$ cat config.mk
export PLATFORM = ihp-sg13g2
export DESIGN_NAME = recovery_ctrl
export DESIGN_NICKNAME = d
export VERILOG_FILES = /design/src/rtl/recovery_ctrl_pkg.sv /design/src/rtl/recov_restore_timer.sv /design/src/rtl/recovery_ctrl.sv
export SDC_FILE = /design/constraint.sdc
export NUM_CORES = 1
export LEC_CHECK = 0
export ABC_AREA = 1
export BUFFER_PORTS_ARGS = -buffer_cell sg13g2_buf_1
export CORE_ASPECT_RATIO = 0.9
export CORE_MARGIN = 22
export CORE_UTILIZATION = 44
export CTS_CLUSTER_DIAMETER = 30
export CTS_CLUSTER_SIZE = 4
export DETAILED_ROUTE_END_ITERATION = 16
export PLACE_DENSITY = 0.77
export RECOVER_POWER = 50
export SYNTH_ARGS = -nofsm -noshare
export SYNTH_HDL_FRONTEND = slang
export SYNTH_HIERARCHICAL = 1
export SYNTH_SLANG_ARGS = --single-unit
$ cat constraint.sdc
create_clock -name clock -period 0.8 [get_ports clock]
set_input_delay 0.16 -clock clock [delete_from_list [all_inputs] [get_ports clock]]
set_output_delay 0.16 -clock clock [all_outputs]
set_load 0.005 [all_outputs]
$ cat src/rtl/recovery_ctrl_pkg.sv
// Shared types for the mispredict/halt recovery sequencer: PC type and FSM state encoding.
package recovery_ctrl_pkg;

    typedef logic [31:0] ADDR;

    typedef enum logic [2:0] {
        IDLE     = 3'd0,
        FLUSH    = 3'd1,
        RESTORE  = 3'd2,
        REDIRECT = 3'd3,
        HALTED   = 3'd4
    } RECOV_STATE;

endpackage

$ cat src/rtl/recov_restore_timer.sv
// Loadable down-counter with a zero flag; holds at zero instead of wrapping.
module recov_restore_timer #(
    parameter int CNT_W = 2
) (
    input  logic             clock,
    input  logic             reset_n,
    input  logic             load_i,
    input  logic [CNT_W-1:0] loadValue_i,
    input  logic             dec_i,
    output logic             zero_o
);

    logic [CNT_W-1:0] count_q;
    logic [CNT_W-1:0] count_d;

    always_comb begin
        count_d = count_q;
        if (load_i) begin
            count_d = loadValue_i;
        end else if (dec_i && (count_q != '0)) begin
            count_d = count_q - 1'b1;
        end
    end

    always_ff @(posedge clock or negedge reset_n) begin
        if (!reset_n) begin
            count_q <= '0;
        end else begin
            count_q <= count_d;
        end
    end

    assign zero_o = (count_q == '0);

endmodule

$ cat src/rtl/recovery_ctrl.sv
// Sequences mispredict recovery (flush, map restore, fetch redirect) and program halt.
// Optional RECOVERY_STATS_EN adds saturating mispredict and stall-cycle counters.
module recovery_ctrl
    import recovery_ctrl_pkg::*;
#(
    parameter int RESTORE_CYCLES = 2
) (
    input  logic       clock,
    input  logic       reset_n,
    input  logic       mispred_valid,
    input  ADDR        mispred_target,
    input  logic       halt_retired,
    output logic       rob_flush,
    output logic       BPRecoverEN,
    output logic       retire_stall,
    output logic       dispatch_stall,
    output logic       fetch_redirect_valid,
    output ADDR        fetch_redirect_pc,
    input  logic       fetch_redirect_ready,
    output logic       halted,
    output RECOV_STATE state_o
`ifdef RECOVERY_STATS_EN
    ,
    output logic [31:0] mispred_count,
    output logic [31:0] stall_cycles
`endif
);

    localparam int CNT_W = $clog2(RESTORE_CYCLES + 1);

    RECOV_STATE state_q;
    RECOV_STATE state_d;
    ADDR        target_q;
    ADDR        target_d;
    logic       timerLoad;
    logic       timerDec;
    logic       timerZero;

    recov_restore_timer #(
        .CNT_W(CNT_W)
    ) restoreTimer (
        .clock      (clock),
        .reset_n    (reset_n),
        .load_i     (timerLoad),
        .loadValue_i(CNT_W'(RESTORE_CYCLES - 1)),
        .dec_i      (timerDec),
        .zero_o     (timerZero)
    );

    // Halt outranks a same-cycle mispredict: the halt is older, so the branch is squashed.
    always_comb begin
        state_d   = state_q;
        target_d  = target_q;
        timerLoad = 1'b0;
        timerDec  = 1'b0;
        case (state_q)
            IDLE: begin
                if (halt_retired) begin
                    state_d = HALTED;
                end else if (mispred_valid) begin
                    target_d = mispred_target;
                    state_d  = FLUSH;
                end
            end
            FLUSH: begin
                timerLoad = 1'b1;
                state_d   = RESTORE;
            end
            RESTORE: begin
                if (timerZero) begin
                    state_d = REDIRECT;
                end else begin
                    timerDec = 1'b1;
                end
            end
            REDIRECT: begin
                if (fetch_redirect_ready) begin
                    state_d = IDLE;
                end
            end
            HALTED:  state_d = HALTED;
            default: state_d = IDLE;
        endcase
    end

    always_ff @(posedge clock or negedge reset_n) begin
        if (!reset_n) begin
            state_q  <= IDLE;
            target_q <= '0;
        end else begin
            state_q  <= state_d;
            target_q <= target_d;
        end
    end

    // Outputs decode registered state only, so no input reaches an output combinationally.
    always_comb begin
        rob_flush            = 1'b0;
        BPRecoverEN          = 1'b0;
        retire_stall         = 1'b0;
        dispatch_stall       = 1'b0;
        fetch_redirect_valid = 1'b0;
        fetch_redirect_pc    = '0;
        halted               = 1'b0;
        case (state_q)
            FLUSH: begin
                rob_flush      = 1'b1;
                BPRecoverEN    = 1'b1;
                retire_stall   = 1'b1;
                dispatch_stall = 1'b1;
            end
            RESTORE: begin
                retire_stall   = 1'b1;
                dispatch_stall = 1'b1;
            end
            REDIRECT: begin
                retire_stall         = 1'b1;
                dispatch_stall       = 1'b1;
                fetch_redirect_valid = 1'b1;
                fetch_redirect_pc    = target_q;
            end
            HALTED: begin
                halted         = 1'b1;
                retire_stall   = 1'b1;
                dispatch_stall = 1'b1;
            end
            default: begin
            end
        endcase
    end

    assign state_o = state_q;

`ifdef RECOVERY_STATS_EN
    logic [31:0] mispredCount_q;
    logic [31:0] stallCycles_q;
    logic        recoveryStall;

    assign recoveryStall = dispatch_stall && (state_q != HALTED);

    always_ff @(posedge clock or negedge reset_n) begin
        if (!reset_n) begin
            mispredCount_q <= '0;
            stallCycles_q  <= '0;
        end else begin
            if ((state_q == IDLE) && (state_d == FLUSH) && (mispredCount_q != '1)) begin
                mispredCount_q <= mispredCount_q + 32'd1;
            end
            if (recoveryStall && (stallCycles_q != '1)) begin
                stallCycles_q <= stallCycles_q + 32'd1;
            end
        end
    end

    assign mispred_count = mispredCount_q;
    assign stall_cycles  = stallCycles_q;
`endif

endmodule

==> metrics, run 1 <==
run status=finished with violations; failing checks=setup timing; most frequent CP cell=buf_16; final hold viol count=0; setup ws final=-0.319 ns; sequential share of power=47.7%; startpoint types=register; CTS sink count=37; Metal3 WL post-DR=3140 um; max-fanout violation count=0; Tapcell Cnt=0; Worst Path Max Fanout=6; net count after synthesis=191; synthesized area=3150 um2; critical-path cell list=inv_2, nand3_1, buf_4, buf_16, buf_16, nor2b_1, buf_2; total CTS buffers=9; fraction of layout cells with a size suffix above 1=36.1%; PwrDens=1770 nW/um2; Clk pin slew, worst setup/hold paths=0.04 ns; Switching Fraction=22.2%; post-route ant nets=0; Worst Path Buf+Inv=5; drt total wl=7270 um; initial antenna violation count=0; Area Overhead vs Synth=53.2%; Metal2 Wirelength=4110 um; Post-Syn Area per Cell=20.5 um2; Pleak=185 nW; largest net degree at the start of global routing=9; kind of critical path=reg2out; non-filler cells, final=288; die width=133 um; most frequent cells in the layout=buf_1 (70), buf_2 (42), dfrbpq_1 (34); die height=124 um; Ys Warns=4; Comb power frac=41.6%; number of diodes=0; worst hold path type=in2reg; Buffers on Ports=77; post-synthesis instance total=154; Psw=0.00189 W; period utilisation layout=140%; DRC Markers=0; Final setup viols=77; Final HPWL DP=5440 um; global-route wire length before repair=10,300 um; Max Freq=894 MHz; CP Data Arrival Time=0.96 ns; Least-Margin Pin Slew=0.229 ns; grt total ovfl=0; CP delay by family, top=buffers and inverters; relative slew slack=90.9%; P_int=0.00664 W; Synth cell types=19; Max Cap Violations=0; Critical Path RT=0.64 ns; clk_skew=0.00594 ns; vias in the first global route=1,497; synthesis-stage register bit count=37; CP max stage cell=dfrbpq_2; DRT Pass-1 Iters=4; power share of the clock group=10.6%; clk root buf=buf_4; site row count=21; Period minus WS final=1.12 ns; sequential area share after synthesis=57.5%; Worst setup EP type=output pin; H-tree depth=3; Slew Limit Fails=0; wire per inst=25.2 um; gr usage total=5.83%; routed wl Metal4=23 um; Skew-Pair Late Insertion Delay=0.23 ns; Initial Util=44.7%; Iter 0 DRT Violations=52; CTS tree=done; RSZ-0062 raised after global routing=yes; commonest non-fill, non-tap cell in the layout=buf_1; I/O pin count=78; Core Area=7050 um2; Crit path largest cell delay=0.19 ns; placed cells=257; nets=320; DIE AREA=16,600 um2; Final GP Congestion=0.587; Vias=1,391; Vias/cell=4.83; VDD IR max=12.1 mV; post-layout util=68.4%; Clock Path Buffers=2
-- final timing paths --
path / slack (ns) / startpoint / end / depth (start not counted)
min: 0.12 / mispred_target[26] / target_q[26]$_DFFE_PN0P_ / 2
min in group asynchronous: 0.32 / reset_n / target_q[26]$_DFFE_PN0P_ / 2
max reg2reg: -0.26 / state_o[1]$_DFFE_PN0P_ / target_q[31]$_DFFE_PN0P_ / 8
max in group asynchronous: 0.17 / reset_n / restoreTimer/count_q[0]$_DFFE_PN0P_ / 3
max: -0.32 / state_o[2]$_DFFE_PN0P_ / fetch_redirect_pc[28] / 7
min reg2reg: 0.32 / target_q[5]$_DFFE_PN0P_ / target_q[5]$_DFFE_PN0P_ / 1
-- metrics by stage --
step                      setup slack (ns)  cell area (um2)  hold WS (ns)  total power, W  setup TNS, ns
after floorplan                    -0.0142             3150         0.257         0.00549         -0.806
after global placement              -0.100             4010         0.307         0.00639          -3.99
after detailed placement            -0.122             4010         0.307         0.00648          -4.24
after CTS                           -0.307             4330         0.108         0.00762         -14.22
after global routing                -0.392             4820        0.0964         0.00895         -23.11
final                               -0.319             4820         0.116         0.00853         -18.88
-- power groups by stage --
stage               Clock, W  Combinational [W]  Sequential (W)
detailed placement         0            0.00237         0.00411
global route        0.000997            0.00380         0.00416
CTS                 0.000926            0.00262         0.00408
finish              0.000907            0.00355         0.00407
floorplan                  0            0.00147         0.00402
global placement           0            0.00230         0.00410
-- area by class of cell --
| type | instances | area (um2) |
|---|---|---|
| clock buffer | 13 | 160 |
| clock inverter | 3 | 16.3 |
| fill | 322 | 2220 |
| inverter | 12 | 88.9 |
| multi-input combinational | 93 | 1210 |
| sequential | 37 | 1820 |
| tie | 2 | 14.5 |
| timing repair buffer | 128 | 1520 |
-- registers in the layout, summed over array words and instances, names as in the netlist --
signal                count
state_o                   3
target_q                 32
restoreTimer/count_q      2
-- per-layer routing --
metal | vias up | part of all wire [%] | track usage, %
Metal1 | 786 | - | -
Metal2 | 599 | 57 | 14.5
Metal3 | 6 | 43 | 9.39
Metal4 | 0 | 0.32 | 0
Metal5 | - | 0 | 0
-- repair_timing --
item / 4_1_cts / 5_1_grt
setup buffers: 10 / 8
hold buffers: 0 / 0
pin swaps: 5 / 5
endpoints found under the setup margin: 72 / 77
gates resized for setup: 33 / 68
-- cell families (layout without fill, tap and decap cells) --
| kind of cell | after synthesis | count (layout) | synth area share, % |
|---|---|---|---|
| and+or+nand+nor | 56 | 56 | 15.6 |
| other | 2 | 2 | 0.461 |
| xor gates and xnor gates | 1 | 1 | 0.461 |
| AOI/OAI and AO/OA | 4 | 4 | 1.15 |
| DFF | 37 | 37 | 57.5 |
| muxes | 32 | 32 | 18.4 |
| buffers and inverters | 22 | 156 | 6.39 |
-- cell usage after synthesis (all sizes together) --
master / n / area, um2
dfrbpq: 37 / 1810
nor2b: 34 / 308
mux2: 32 / 581
inv: 12 / 72.6
buf: 10 / 129
nand2: 7 / 50.8
nor2: 7 / 58.1
nand3: 6 / 54.4
a21oi: 2 / 18.1
nor3: 2 / 18.1
o21ai: 2 / 18.1
tiehi: 1 / 7.26
tielo: 1 / 7.26
xnor2: 1 / 14.5
(Power assumes the default switching activity.)
==> run 2: changes to the inputs <==
- SKIP_LAST_GASP: default -> 1
==> run 2 against run 1 <==
  * The flow still finishes with violations (setup timing)
  * Register-to-register slack is essentially flat
  * Wire length grew 0.55%
  * Combinational power grew 1%
  * Cell count is the same
  * Largest power group unchanged
  * Via count grew 0.29%
  * Critical path type unchanged
  * First-iteration DRC count shrank 12%
  * Clock power is essentially flat
  * Utilization grew 0.28 points
==> metrics, run 2 (same netlist as run 1, synthesis figures left out) <==
CP max stage cell=dfrbpq_2; CTS tree=done; Critical Path RT=0.64 ns (about the same); grt total ovfl=0 (unchanged); global-route wire length before repair=10,300 um (unchanged); critical-path cell list=inv_2, nand3_1, buf_4, buf_16, buf_16, nor2b_1, buf_2; most flop-heavy register=target_q; die width=133 um (unchanged); vias in the first global route=1,497 (unchanged); Area Overhead vs Synth=53.8%; kind of critical path=reg2out; max-fanout violation count=0 (unchanged); number of diodes=0 (unchanged); total CTS buffers=9 (unchanged); Pleak=184 nW (-0.25%); site row count=21 (unchanged); largest net degree at the start of global routing=9 (unchanged); Period minus WS final=1.12 ns (+0.00563 ns); failing checks=setup timing; Core Area=7050 um2 (unchanged); VDD IR max=12.1 mV (about the same); final hold viol count=0 (unchanged); die height=124 um (unchanged); H-tree depth=3 (unchanged); drt total wl=7310 um (+0.55%); DRC Markers=0 (unchanged); period utilisation layout=141% (+0.70 points); Skew-Pair Late Insertion Delay=0.23 ns (about the same); Max Freq=889 MHz (-0.50%); Initial Util=44.7% (unchanged); post-layout util=68.7% (+0.28 points); RSZ-0062 raised after global routing=yes; Max Cap Violations=0 (unchanged); startpoint types=register; Buffers on Ports=77 (unchanged); relative slew slack=90.9% (about the same); commonest non-fill, non-tap cell in the layout=buf_1; Clk pin slew, worst setup/hold paths=0.04 ns (about the same); Final HPWL DP=5440 um (unchanged); number of flip-flops in the largest register=32 (unchanged); Iter 0 DRT Violations=46 (-12%); I/O pin count=78 (unchanged); clk root buf=buf_4; initial antenna violation count=0 (unchanged); worst hold path type=in2reg; # hold bufs at CTS=0 (unchanged); most frequent cells in the layout=buf_1 (71), buf_2 (40), dfrbpq_1 (34); nets=320 (unchanged); fraction of layout cells with a size suffix above 1=36.8% (+0.69 points); wire per inst=25.4 um (+0.55%); clk_skew=0.00593 ns (-0.0000125 ns); Worst setup EP type=output pin; Vias=1,395 (+0.29%); Vias/cell=4.84 (+0.29%); run status=finished with violations; CTS sink count=37 (unchanged); gr usage total=5.83% (unchanged); non-filler cells, final=288 (unchanged); most frequent CP cell=buf_16; CP delay by family, top=buffers and inverters; Slew Limit Fails=0 (unchanged); Crit path largest cell delay=0.19 ns (about the same); setup ws final=-0.324 ns (-0.00563 ns); DRT Pass-1 Iters=4 (unchanged); Worst Path Buf+Inv=5 (unchanged); Overall Power=0.00857 W (+0.49%); Tapcell Cnt=0 (unchanged); Final setup viols=77 (unchanged); Final GP Congestion=0.587 (unchanged); Worst Path Max Fanout=6 (unchanged); post-route ant nets=0 (unchanged); Least-Margin Pin Slew=0.229 ns (+0.000298 ns); PwrDens=1770 nW/um2 (about the same); Clock Path Buffers=2 (unchanged); R2R Setup Slk=-0.26 ns (about the same); CP Data Arrival Time=0.96 ns (about the same); placed cells=257 (unchanged); DIE AREA=16,600 um2 (unchanged)
==> run 2: changes by cell type in the layout (fill, tap and decap cells not counted) <==
cell	change
nor2_2	+1
inv_1	-2
buf_8	+1
nor2_1	-1
buf_2	-2
inv_2	+2
buf_1	+1
==> run 2: timing repair <==
action	CTS	global route
setup buffers	10	8
setup endpoints to repair	72	77
pin swaps	5	5
resized for setup	32	72
==> run 2: power breakdown <==
group | total, W | internal (W) | switching [W]
combinational | 0.00359 | 0.00242 | 0.00118
sequential | 0.00408 | 0.00377 | 0.000304
clock | 0.000907 | 0.000479 | 0.000428
==> run 2: worst paths after layout <==
kind                                          from                             endpoint  depth (start not counted)
max in group asynchronous                  reset_n  restoreTimer/count_q[0]$_DFFE_PN0P_                          3
hold / removal                  mispred_target[26]             target_q[26]$_DFFE_PN0P_                          2
setup reg to reg            state_o[1]$_DFFE_PN0P_             target_q[31]$_DFFE_PN0P_                          8
setup / recovery            state_o[2]$_DFFE_PN0P_                fetch_redirect_pc[28]                          7
hold reg to reg            target_q[5]$_DFFE_PN0P_              target_q[5]$_DFFE_PN0P_                          1
min in group asynchronous                  reset_n             target_q[26]$_DFFE_PN0P_                          2
==> run 2: layout make-up <==
cell class	count	area, um2
tie cells	2	14.5
repair buffers	128	1530
multi-input cells	93	1210
fillers	319	2200
clock buffers	13	160
flip-flops and latches	37	1820
inverters	12	92.5
clock inverters	3	16.3
==> run 2: per-layer routing <==
metal   part of all wire, %  GRT usage (%)  wire length, um  vias up
Metal5                    0              0                0        -
Metal4                 0.94              0               69        0
Metal3                   43           9.39             3140        8
Metal2                   56           14.5             4100      601
Metal1                    -              -                -      786
==> run 2: metrics by stage <==
step	hold WS, ns	area, um2	setup TNS [ns]	setup slack (ns)
detailed placement	0.307	4010	-4.24	-0.122
CTS	0.108	4330	-14.22	-0.307
global route	0.0964	4840	-23.09	-0.392
finish	0.116	4840	-19.09	-0.324
global placement	0.307	4010	-3.99	-0.100
floorplan	0.257	3150	-0.806	-0.0142
==> run 3: changes to the inputs <==
- CORE_UTILIZATION: 44 -> 49
- PLACE_DENSITY: 0.77 -> 0.81
- clock period: 0.8 -> 1.07 ns (I/O delays scaled with it)
==> run 3 against run 2 <==
  * The flow still finishes with violations (setup timing)
  * Clock power down 31%
  * Die area down 6.8%
  * Setup slack better by 0.25 ns
  * Total power down 32%
  * First-iteration DRC count down 11%
  * Utilization up 2.8 points
  * Via count down 4.7%
  * Wire length down 3.4%
  * Combinational power down 40%
  * Register-to-register slack better by 0.28 ns
  * Critical path depth unchanged
  * Largest power group unchanged
  * Highest routed layer unchanged
==> metrics, run 3 (same netlist as run 1, synthesis figures left out) <==
run status=finished with violations; failing checks=setup timing; setup ws final=-0.0747 ns (+0.250 ns); Pleak=144 nW (-22%); Vias/cell=5.06 (+4.4%); clk_skew=0.00537 ns (-0.000559 ns); Core Area=6030 um2 (-14%); post-route ant nets=0 (unchanged); site row count=19 (-9.5%); Max Cap Violations=0 (unchanged); VDD IR max=17.9 mV (+48%); Clk pin slew, worst setup/hold paths=0.04 ns (about the same); Overall Power=0.00586 W (-32%); clk root buf=buf_4; most frequent cells in the layout=buf_1 (61), buf_2 (35), dfrbpq_1 (34); global-route wire length before repair=9840 um (-4.7%); Skew-Pair Late Insertion Delay=0.22 ns (about the same); Max Freq=874 MHz; most flop-heavy register=target_q; drt total wl=7060 um (-3.4%); Worst setup EP type=output pin; period utilisation layout=107%; Iter 0 DRT Violations=41 (-11%); gr usage total=6.12% (+0.29 points); Clock Path Buffers=2 (unchanged); DRT Pass-1 Iters=4 (unchanged); nets=299 (-6.6%); startpoint types=register; number of flip-flops in the largest register=32 (unchanged); CP Data Arrival Time=0.93 ns (-0.03 ns); Buffers on Ports=77 (unchanged); total CTS buffers=9 (unchanged); initial antenna violation count=0 (unchanged); number of diodes=0 (unchanged); DRC Markers=0 (unchanged); largest net degree at the start of global routing=9 (unchanged); CP max stage cell=dfrbpq_2; Final GP Congestion=0.569 (-3.1%); critical-path cell list=inv_2, nand3_1, buf_4, buf_8, buf_16, nor2b_1, buf_2; wire per inst=26.9 um (+5.8%); Area Overhead vs Synth=37.0%; max-fanout violation count=0 (unchanged); Worst Path Buf+Inv=5 (unchanged); design area=4320 um2 (-11%); Critical Path RT=0.86 ns (+0.22 ns); worst hold path type=in2reg; Worst Path Max Fanout=8 (+2); H-tree depth=3 (unchanged); grt total ovfl=0 (unchanged); Initial Util=52.2% (+7.5 points); commonest non-fill, non-tap cell in the layout=buf_1; relative slew slack=90.1% (-0.81 points); RSZ-0062 raised after global routing=yes; Final HPWL DP=5240 um (-3.6%); die height=120 um (-3.4%); CP delay by family, top=buffers and inverters; die width=129 um (-3.5%); Crit path largest cell delay=0.19 ns (about the same); CTS sink count=37 (unchanged); final setup TNS=-1.74 ns (+17.35 ns); Tapcell Cnt=0 (unchanged); placed cell areas=3790 um2 (-5.3%); fraction of layout cells with a size suffix above 1=33.1% (-3.7 points); Slew Limit Fails=0 (unchanged); Period minus WS final=1.14 ns; PwrDens=1360 nW/um2 (-23%); kind of critical path=reg2out; Least-Margin Pin Slew=0.249 ns (+0.0203 ns); I/O pin count=78 (unchanged); DIE AREA=15,400 um2 (-6.8%); Vias=1,330 (-4.7%); Final setup viols=33 (-57%); CTS tree=done; vias in the first global route=1,420 (-5.1%); final hold viol count=0 (unchanged)
==> run 3: cell count changes in the layout (fill, tap and decap cells not counted), moves of 2 or more <==
cell,before,now
nor2b_2,20,22
nor2_2,4,2
buf_16,9,3
nor2b_1,14,12
buf_8,11,5
buf_4,10,12
buf_1,71,61
nor2_1,3,5
inv_1,8,10
buf_2,40,35
==> run 3: worst paths after layout <==
kind                       slack [ns]                     start                        to  cells after the start
hold / removal                   0.17         mispred_target[7]   target_q[7]$_DFFE_PN0P_                      2
setup reg to reg                 0.02    state_o[2]$_DFFE_PN0P_  target_q[29]$_DFFE_PN0P_                      6
max in group asynchronous        0.29                   reset_n  target_q[29]$_DFFE_PN0P_                      3
min in group asynchronous        0.30                   reset_n  target_q[14]$_DFFE_PN0P_                      1
hold reg to reg                  0.32  target_q[28]$_DFFE_PN0P_  target_q[28]$_DFFE_PN0P_                      1
setup / recovery                -0.07    state_o[2]$_DFFE_PN0P_     fetch_redirect_pc[20]                      7
==> run 3: cell type report <==
type                            count  area (um2)
Clock buffer                        9         131
Clock inverter                      3        16.3
Fill cell                         270        1720
Inverter                           12        78.0
Multi-Input combinational cell     93        1200
Sequential cell                    37        1820
Tie cell                            2        14.5
Timing Repair Buffer              107        1060
==> run 3: per-stage QoR <==
stage / hold slack, ns / instances / utilization, % / setup WS (ns)
CTS: 0.170 / 259 / 68.3 / -0.0834
global route: 0.154 / 263 / 71.5 / -0.152
floorplan: 0.294 / 154 / - / 0.199
finish: 0.174 / 263 / 71.5 / -0.0747
detailed placement: 0.308 / 240 / 62.9 / 0.0350
global placement: 0.307 / 240 / 62.9 / 0.0497
==> run 3: what timing repair did <==
action,in CTS,in global routing
setup buffers,7,4
hold buffers,0,0
pin swaps,1,2
resized for setup,36,42
hold endpoints to repair,0,0
endpoints found under the setup margin,35,65
==> run 3: power breakdown <==
| group | internal [W] | total (W) | switching, W |
|---|---|---|---|
| logic | 0.00143 | 0.00217 | 0.000743 |
| clock network | 0.000316 | 0.000625 | 0.000309 |
| registers | 0.00282 | 0.00307 | 0.000250 |
==> run 3: metal layers <==
metal | GRT usage, % | wire length [um] | up-vias
Metal1 | - | - | 740
Metal2 | 15.4 | 4020 | 569
Metal3 | 9.77 | 2920 | 21
Metal4 | 0 | 124 | 0
Metal5 | 0 | 0 | -
